### src/rtl/pmt_communication_rx_if.sv
// rtl/pmt_communication_rx_if.sv - link pins and word/status outputs of pmt_communication_rx
//
// Purpose: bundles the forwarded link pair (RX_CLK/RX_DATA) with the
// receiver's word, error and counter outputs.
// Signals:
//   RX_CLK       link clock, idles high, toggles only during a word
//   RX_DATA      link data, MSB first, stable at RX_CLK falling edges
//   rx_vld_o     one-cycle pulse, rx_data_o holds a new word
//   rx_data_o    last complete word
//   rx_err_o     one-cycle pulse, word aborted on timeout
//   rx_busy_o    word partially received
//   frame_cnt_o  good-word count, wrapping
//   err_cnt_o    aborted-word count, saturating
// Modports:
//   master  link driver / consumer side (drives the pins, reads results)
//   slave   receiver side
interface pmt_communication_rx_if #(
  parameter int DATA_WIDTH = 16
);
  logic                  RX_CLK;
  logic                  RX_DATA;
  logic                  rx_vld_o;
  logic [DATA_WIDTH-1:0] rx_data_o;
  logic                  rx_err_o;
  logic                  rx_busy_o;
  logic [15:0]           frame_cnt_o;
  logic [7:0]            err_cnt_o;

  modport master (
    output RX_CLK, RX_DATA,
    input  rx_vld_o, rx_data_o, rx_err_o, rx_busy_o, frame_cnt_o, err_cnt_o
  );

  modport slave (
    input  RX_CLK, RX_DATA,
    output rx_vld_o, rx_data_o, rx_err_o, rx_busy_o, frame_cnt_o, err_cnt_o
  );
endinterface

### src/rtl/pmt_communication_rx.sv
// rtl/pmt_communication_rx.sv - oversampling serial receiver for the pmt_communication link
//
// Purpose: synchronises the forwarded link clock and data into clk_i,
// shifts in DATA_WIDTH-bit words MSB first on link falling edges, and
// reports each word as a one-cycle pulse with framing-timeout detection
// and good/aborted word counters.
// Ports:
//   clk_i    receiver clock, at least 2x the link clock
//   rst_n_i  asynchronous active-low reset
//   bus      pmt_communication_rx_if.slave (link pins in, word/status out)
module pmt_communication_rx #(
  parameter int DATA_WIDTH  = 16,
  parameter int SYNC_STAGES = 2,
  parameter int TIMEOUT_CYC = 64,
  parameter int IDLE_CYC    = 8
) (
  input  logic                   clk_i,
  input  logic                   rst_n_i,
  pmt_communication_rx_if.slave  bus
);

  localparam int BitCntW  = $clog2(DATA_WIDTH);
  localparam int ToCntW   = $clog2(TIMEOUT_CYC + 1);
  localparam int IdleCntW = $clog2(IDLE_CYC + 1);

  typedef enum logic [1:0] {
    ST_ARM,
    ST_IDLE,
    ST_RECV
  } state_t;

  // Clock and data share one synchroniser depth so the data bit is valid
  // in exactly the cycle the falling edge is seen.
  logic [SYNC_STAGES-1:0] clk_sync;
  logic [SYNC_STAGES-1:0] dat_sync;
  logic                   clk_d;
  logic                   clk_s;
  logic                   dat_s;
  logic                   fall;

  state_t                 state_q,    state_d;
  logic [BitCntW-1:0]     bit_cnt_q,  bit_cnt_d;
  logic [ToCntW-1:0]      to_cnt_q,   to_cnt_d;
  logic [IdleCntW-1:0]    idle_cnt_q, idle_cnt_d;
  logic [DATA_WIDTH-1:0]  shift_q,    shift_d;
  logic [DATA_WIDTH-1:0]  data_q,     data_d;
  logic                   vld_q,      vld_d;
  logic                   err_q,      err_d;
  logic [15:0]            fcnt_q,     fcnt_d;
  logic [7:0]             ecnt_q,     ecnt_d;

  always_ff @(posedge clk_i or negedge rst_n_i) begin
    if (!rst_n_i) begin
      clk_sync <= '1;
      dat_sync <= '1;
      clk_d    <= 1'b1;
    end else begin
      clk_sync <= {clk_sync[SYNC_STAGES-2:0], bus.RX_CLK};
      dat_sync <= {dat_sync[SYNC_STAGES-2:0], bus.RX_DATA};
      clk_d    <= clk_sync[SYNC_STAGES-1];
    end
  end

  assign clk_s = clk_sync[SYNC_STAGES-1];
  assign dat_s = dat_sync[SYNC_STAGES-1];
  assign fall  = clk_d & ~clk_s;

  always_ff @(posedge clk_i or negedge rst_n_i) begin
    if (!rst_n_i) begin
      state_q    <= ST_ARM;
      bit_cnt_q  <= '0;
      to_cnt_q   <= '0;
      idle_cnt_q <= '0;
      shift_q    <= '0;
      data_q     <= '0;
      vld_q      <= 1'b0;
      err_q      <= 1'b0;
      fcnt_q     <= '0;
      ecnt_q     <= '0;
    end else begin
      state_q    <= state_d;
      bit_cnt_q  <= bit_cnt_d;
      to_cnt_q   <= to_cnt_d;
      idle_cnt_q <= idle_cnt_d;
      shift_q    <= shift_d;
      data_q     <= data_d;
      vld_q      <= vld_d;
      err_q      <= err_d;
      fcnt_q     <= fcnt_d;
      ecnt_q     <= ecnt_d;
    end
  end

  always_comb begin
    state_d    = state_q;
    bit_cnt_d  = bit_cnt_q;
    to_cnt_d   = to_cnt_q;
    idle_cnt_d = '0;
    shift_d    = shift_q;
    data_d     = data_q;
    vld_d      = 1'b0;
    err_d      = 1'b0;
    fcnt_d     = fcnt_q;
    ecnt_d     = ecnt_q;

    case (state_q)
      // Wait for a run of link-idle cycles so a reset or error released in
      // the middle of a word never locks onto the tail of that word.
      ST_ARM: begin
        if (idle_cnt_q == IdleCntW'(IDLE_CYC)) begin
          state_d = ST_IDLE;
        end else if (clk_s) begin
          idle_cnt_d = idle_cnt_q + IdleCntW'(1);
        end
      end

      ST_IDLE: begin
        if (fall) begin
          shift_d   = {{(DATA_WIDTH-1){1'b0}}, dat_s};
          bit_cnt_d = BitCntW'(1);
          to_cnt_d  = '0;
          state_d   = ST_RECV;
        end
      end

      ST_RECV: begin
        // A fall arriving on the last tolerated cycle still counts.
        if (fall) begin
          shift_d  = {shift_q[DATA_WIDTH-2:0], dat_s};
          to_cnt_d = '0;
          if (bit_cnt_q == BitCntW'(DATA_WIDTH - 1)) begin
            data_d    = shift_d;
            vld_d     = 1'b1;
            fcnt_d    = fcnt_q + 16'd1;
            bit_cnt_d = '0;
            state_d   = ST_IDLE;
          end else begin
            bit_cnt_d = bit_cnt_q + BitCntW'(1);
          end
        end else if (to_cnt_q == ToCntW'(TIMEOUT_CYC)) begin
          err_d     = 1'b1;
          if (ecnt_q != 8'hFF) begin
            ecnt_d = ecnt_q + 8'd1;
          end
          bit_cnt_d = '0;
          to_cnt_d  = '0;
          state_d   = ST_ARM;
        end else begin
          to_cnt_d = to_cnt_q + ToCntW'(1);
        end
      end

      default: begin
        state_d = ST_ARM;
      end
    endcase
  end

  assign bus.rx_vld_o    = vld_q;
  assign bus.rx_data_o   = data_q;
  assign bus.rx_err_o    = err_q;
  assign bus.rx_busy_o   = (state_q == ST_RECV);
  assign bus.frame_cnt_o = fcnt_q;
  assign bus.err_cnt_o   = ecnt_q;

endmodule

### src/flat_wrapper.sv
// flat-port wrapper written by rule: the top's interface ports become plain ports
module pmt_communication_rx_flat 
#(
  parameter int DATA_WIDTH  = 16,
  parameter int SYNC_STAGES = 2,
  parameter int TIMEOUT_CYC = 64,
  parameter int IDLE_CYC    = 8
)
  (clk_i, rst_n_i, bus_RX_CLK, bus_RX_DATA, bus_rx_vld_o, bus_rx_data_o, bus_rx_err_o, bus_rx_busy_o, bus_frame_cnt_o, bus_err_cnt_o);
  pmt_communication_rx_if #(.DATA_WIDTH(DATA_WIDTH)) bus_i ();
  input  logic clk_i;
  input  logic rst_n_i;
  input wire logic [$bits(bus_i.RX_CLK)-1:0] bus_RX_CLK;
  input wire logic [$bits(bus_i.RX_DATA)-1:0] bus_RX_DATA;
  output wire logic [$bits(bus_i.rx_vld_o)-1:0] bus_rx_vld_o;
  output wire logic [$bits(bus_i.rx_data_o)-1:0] bus_rx_data_o;
  output wire logic [$bits(bus_i.rx_err_o)-1:0] bus_rx_err_o;
  output wire logic [$bits(bus_i.rx_busy_o)-1:0] bus_rx_busy_o;
  output wire logic [$bits(bus_i.frame_cnt_o)-1:0] bus_frame_cnt_o;
  output wire logic [$bits(bus_i.err_cnt_o)-1:0] bus_err_cnt_o;
  assign bus_i.RX_CLK = bus_RX_CLK;
  assign bus_i.RX_DATA = bus_RX_DATA;
  assign bus_rx_vld_o = bus_i.rx_vld_o;
  assign bus_rx_data_o = bus_i.rx_data_o;
  assign bus_rx_err_o = bus_i.rx_err_o;
  assign bus_rx_busy_o = bus_i.rx_busy_o;
  assign bus_frame_cnt_o = bus_i.frame_cnt_o;
  assign bus_err_cnt_o = bus_i.err_cnt_o;
  pmt_communication_rx #(.DATA_WIDTH(DATA_WIDTH), .SYNC_STAGES(SYNC_STAGES), .TIMEOUT_CYC(TIMEOUT_CYC), .IDLE_CYC(IDLE_CYC)) u_core (.clk_i(clk_i), .rst_n_i(rst_n_i), .bus(bus_i));
endmodule
### config.mk
export PLATFORM = ihp-sg13g2
export DESIGN_NAME = pmt_communication_rx_flat
export DESIGN_NICKNAME = d
export VERILOG_FILES = /design/src/rtl/pmt_communication_rx_if.sv /design/src/rtl/pmt_communication_rx.sv /design/src/flat_wrapper.sv
export SDC_FILE = /design/constraint.sdc
export NUM_CORES = 1
export LEC_CHECK = 0
export ABC_AREA = 0
export ABC_CLOCK_PERIOD_IN_PS = 2000
export BUFFER_PORTS_ARGS = -buffer_cell sg13g2_buf_4
export CAP_MARGIN = 5
export CORE_MARGIN = 24
export CORE_UTILIZATION = 35
export DETAILED_ROUTE_END_ITERATION = 10
export MAX_ROUTING_LAYER = Metal4
export PLACE_DENSITY = 0.52
export SETUP_SLACK_MARGIN = 0.2
export SLEW_MARGIN = 20
export SYNTH_ARGS = -nofsm -noshare
export SYNTH_HDL_FRONTEND = slang
export SYNTH_SLANG_ARGS = --single-unit
### constraint.sdc
create_clock -name clk_i -period 2 [get_ports clk_i]
set_input_delay 0.4 -clock clk_i [delete_from_list [all_inputs] [get_ports clk_i]]
set_output_delay 0.4 -clock clk_i [all_outputs]
set_load 0.02 [all_outputs]
======== After elaboration in Yosys (flattened, before gate mapping) ========
Index checks and enable logic that the tools add are counted.
storage, ports and cells
  bits of input ports ..................... 4
  output and inout port bits .............. 43
  flip-flop bits (word level) ............. 79
  word-level logic and storage cells ...... 67
operators by class
  $add $sub $neg .......................... 5
  bitwise gates (word level) .............. 3
  muxes and demuxes ....................... 27
  reduce and logical (&&, ||, !) cells .... 8
  eq/ne operators ......................... 11
operators by type and width
  kind                     number
  $mux W15                 2
  $pmux W15 S2             1
  $mux W4                  7
  $mux W7                  3
  $add A16 B1 Y16 const B  1
  $pmux W7 S2              1
  $mux W2                  5
  $reduce_and A3 Y1        3
  $add A4 B1 Y4 const B    2
  $add A8 B1 Y8 const B    1
  $eq A4 B4 Y1 const B     2
  $ne A8 B8 Y1 const B     1
  $pmux W4 S2              1
  $reduce_and A4 Y1        2
  $add A7 B1 Y7 const B    1
  $eq A7 B7 Y1 const B     1
  $mux W1                  6
  $ne A2 B1 Y1 const B     3
  $pmux W2 S3              1
  $ne A3 B1 Y1 const B     1
  $ne A3 B3 Y1 const B     1
  $eq A2 B1 Y1 const B     1
  $eq A2 B2 Y1 const B     1
  $logic_not A2 Y1         1
  4 further kinds          5

======== Depth between registers and ports, before layout ========
  depth in word-level cells ............... 4
  depth in mapped cells ................... 8
  mapped depth without buffers ............ 5

======== Worst setup path after synthesis ========
OpenSTA, ideal clock, no wires.
  kind .................................... flip-flop to flip-flop
  from .................................... reg u_core.fcnt_q[1], in the netlist u_core.bus.frame_cnt_o[1]
  to ...................................... reg u_core.fcnt_q[15], in the netlist u_core.bus.frame_cnt_o[15]
  path slack .............................. 0.884 ns
  stages on the path, launching flop included .. 5
  arrival ................................. 0.992 ns
  data required time ...................... 1.876 ns
  clock period less this slack ............ 1.116 ns
  library setup time ...................... 0.124 ns
  buffers on the path ..................... 0
  cells stage by stage .................... dfrbpq_1 -> nand4_1 -> nor4_1 -> nand4_1 -> xnor2_1
between the ends
  cells in the longest elaborated chain, start to end .. 1
ends and longest elaborated chain
  element                 RTL line                     RTL
  from (decl)             pmt_communication_rx.sv:49   logic [15:0] fcnt_q, fcnt_d;
  from (signal assigned)  pmt_communication_rx.sv:89   fcnt_q <= fcnt_d;
  $add A16 B1 Y16         pmt_communication_rx.sv:134  fcnt_d = fcnt_q + 16'd1;
No other way between the ends.
A chain may end at the register's enable or synchronous reset.

======== Worst setup path in the final report ========
  from .................................... reg u_core.bit_cnt_q[0]
  to ...................................... reg u_core.data_q[10], in the netlist u_core.bus.rx_data_o[10]
between the ends
  cells in the longest elaborated chain, start to end .. 2
ends and longest elaborated chain
  element                             RTL line                     RTL
  from (decl)                         pmt_communication_rx.sv:42   logic [BitCntW-1:0] bit_cnt_q, bit_cnt_d;
  from (signal assigned)              pmt_communication_rx.sv:82   bit_cnt_q <= bit_cnt_d;
  $eq A4 B4 Y1                        pmt_communication_rx.sv:131  if (bit_cnt_q == BitCntW'(DATA_WIDTH - 1)) begin
  $reduce_and A3 Y1 (no source line)  --
  to (signal assigned)                pmt_communication_rx.sv:86   data_q <= data_d;
  to (decl)                           pmt_communication_rx.sv:46   logic [DATA_WIDTH-1:0] data_q, data_d;
No other way between the ends.

==> impl_metrics.csv <==
group,metric,value,unit
layout,nNetsFinal,408,
sta,worstMarginPinSlew,366,ps
placement,gp_congestion,0.612,
yosys,avgSynthCellArea,19.7,µm²
worst_setup_path,slowest_stage,"nor3_2",
power,p_seq_share,64.1,%
clocking,cts.clk_slew.worst_paths,30,ps
sta,finClkSkew,2.51,ps
power,p_sw,0.000648,W
power,irDropWorstVdd,2820,µV
routing,finalWirelength,10200,µm
run,timing.max_cap.violations,0,
layout,fin_area,7480,µm²
die,nWellTaps,0,
worst_setup_path,crit_path_start_kind,"register",
worst_setup_path,cp.depth,5,
sta,rsz0062_at_grt,"no",
clocking,ctsHtreeMaxLevel,4,
routing,detail-route-antenna-nets,0,
sta,final_hold_viol_count,0,
yosys,syn_inst,320,
yosys,synth_top_area_cell,"dfrbpq_1",
placement,hpwl,7840,µm
die,start_util,36.6,%
clocking,post_cts_resized,0,
routing,dr.pass1.iters,4,
clocking,cts_root_buffer,"buf_4",
routing,vias,2477,
clocking,holdBufCountCts,0,
power,p_per_area,482,nW/µm²
die,rows,34,
worst_setup_path,crit_buf_inv,2,
global_routing,grt_pass1_vias,2651,
outcome,violations,"fanout limit",
worst_setup_path,reg2reg_from,"u_core.bit_cnt_q[0]",
sta,relSlewSlack,85.4,%
global_routing,grt_pass1_wl,16600,µm
worst_setup_path,criticalPathCategory,"register to register",
yosys,synth_seq_cells,79,
worst_setup_path,crit_path_end_kind,"register",
yosys,synth_top_area_share,61.5,%
yosys,synth_comb_area_leader,"simple AND/OR/NAND/NOR gates",
global_routing,grt_usage,6.08,%
yosys,synth_area_leaders,"dfrbpq_1 61%, mux2_1 4.9%, xnor2_1 3.5%",
worst_setup_path,path_max_fanout,8,
worst_setup_path,crit_family,"simple AND/OR/NAND/NOR gates",
worst_setup_path,arrival,1710,ps
global_routing,grt_overflow,0,
routing,wire_per_inst,25.3,µm
clocking,clock_sinks,79,
global_routing,antenna_found_initial,0,
layout,diodes,0,
sta,tns,0,ps
layout,syn_to_final_growth,18.7,%
yosys,netlist_top_cells_count,"79 x dfrbpq_1, 28 x inv_1, 21 x o21ai_1",
routing,drt_iter0_drc,134,
die,core-area,17200,µm²
worst_hold_path,worstHoldPathType,"input pin to register",
yosys,yosys.area_share.simple,15.0,%
die,die_w,182,µm
layout,register_area,3870,µm²
layout,fillers,1010,
yosys,synth_xor_area_share,4.84,%
power,power_frac_comb,8.3,%
power,swShare,18.0,%
worst_setup_path,reg2reg_slack,500,ps
die,io_pins,47,
power,power,0.00360,W
power,cellLeakagePower,656,nW
sta,fin_crit,1500,ps
worst_setup_path,r2r-end,"u_core.bus.rx_data_o[10]",
sta,fin_crit_sh,75.0,%
worst_setup_path,startpoint,"u_core.bit_cnt_q[0]",
worst_setup_path,max_stage_delay,310,ps
clocking,cts_setup_buffers,0,
yosys,synth_area,6300,µm²
yosys,synth_compound_area_share,8.95,%
routing,vias_per_cell,6.15,
sta,fmax,0.667,GHz
yosys,synth.area.mux_share,4.90,%
yosys,ys_warn_count,1,
clocking,cts-buffers-inserted,17,
yosys,yosysSeqAreaShare,61.5,%
placement,postPlaceCellArea,7080,µm²
sta,drv_fanout,1,
yosys,synth_fp_nets,324,
placement,port-buffer-count,46,
die,die_area,33200,µm²
sta,slew_violations,0,
worst_setup_path,worstPathRequired,2220,ps
routing,drc_errors,0,
global_routing,grt_max_degree,17,
yosys,ys.flop_type,"dfrbpq_1",
clocking,cts_buffer_depth,2,
power,p_clk_share,27.6,%
yosys,synth_most_common_cell,"dfrbpq_1",
placement,dp_cells,385,
worst_setup_path,path_cells,"nand4_1, nor3_2, buf_2, buf_1, mux2_1",
sta,worst_hold_slack,184,ps
clocking,cts_tree,"built",
layout,multi_input_area,2120,µm²
die,die_h,182,µm
layout,drive_gt1_share,16.9,%
layout,stdcell_count,403,
sta,setup_viol,0,
yosys,synthDistinctLibCells,32,
clocking,clock_latency,330,ps
worst_setup_path,endpoint,"u_core.bus.rx_data_o[10]",
outcome,outcome,"finished, violations left",
worst_setup_path,reg2regPathDepth,5,
power,p_int,0.00296,W
## worst min-delay path by stage
stage | start | to | slack [ps] | cells past startpoint
after floorplan | u_core.clk_sync[0] | u_core.clk_sync[1] | 180 | 0
after global placement | u_core.dat_sync[0] | u_core.dat_sync[1] | 180 | 0
after detailed placement | u_core.dat_sync[0] | u_core.dat_sync[1] | 180 | 0
after CTS | bus_RX_CLK | u_core.clk_sync[0] | 170 | 2
after global routing | bus_RX_CLK | u_core.clk_sync[0] | 160 | 2
final | bus_RX_CLK | u_core.clk_sync[0] | 180 | 2
## worst register-to-register path: stages (launching register included)
cell and delay [ps]:
dfrbpq_1 240, nand4_1 240, nor3_2 310, buf_2 190, buf_1 200, mux2_1 200
## sequential cells by signal, summed over array words and instances (netlist names), 2 cells and up
name,cells
u_core.clk_sync,2
u_core.bus.frame_cnt_o,16
u_core.state_q,2
u_core.shift_q,15
u_core.bus.err_cnt_o,8
u_core.to_cnt_q,7
u_core.idle_cnt_q,4
u_core.bus.rx_data_o,16
u_core.bit_cnt_q,4
u_core.dat_sync,2
## layout make-up
cell class                 instances  share of cell area (%)
sequential                        79                    51.8
clock inverter                     1                  0.0728
multi-input combinational        196                    28.4
timing repair buffer              81                    12.4
clock buffer                      17                    5.24
inverter                          29                    2.14
## cell usage in the layout, fill, tap and decap left out, types with 3 or more instances in the layout
cell	count
xnor2_1	15
buf_4	47
nor3_1	7
or2_1	4
buf_1	34
inv_1	29
nor4_1	11
and2_1	7
nand2b_1	6
dfrbpq_1	79
o21ai_1	21
nand4_1	10
mux2_1	17
a22oi_1	17
a21oi_1	15
nor2_1	14
nand3_1	14
xor2_1	6
buf_8	16
a21o_1	3
nand2_1	15
## routing by layer
layer / wire (µm) / global-route usage, % / share of wire, %
Metal2: 5300 / 10.2 / 52
Metal3: 4870 / 7.62 / 48
Metal4: 33 / 0 / 0.32
Metal5: 0 / - / 0
## cells by family after synthesis
group | count (synthesis)
AOI/OAI and AO/OA | 57
xor gates and xnor gates | 21
buffers and inverters | 45
DFF | 79
muxes | 17
and+or+nand+nor | 101
## power by group through the flow
stage	combinational (W)	clock [W]	sequential (W)
finish	0.000299	0.000993	0.00231
global route	0.000337	0.00108	0.00232
CTS	0.000301	0.00102	0.00231
detailed placement	0.000298	0	0.00233
global placement	0.000296	0	0.00233
floorplan	0.000226	0	0.00231
## stage by stage
| step | setup slack (ps) | utilization (%) |
|---|---|---|
| CTS | 495 | 43.4 |
| global route | 367 | 43.4 |
| floorplan | 884 | - |
| global placement | 532 | 41.1 |
| finish | 500 | 43.4 |
| detailed placement | 496 | 41.1 |
Note: power is estimated with default switching activity, not from simulation.
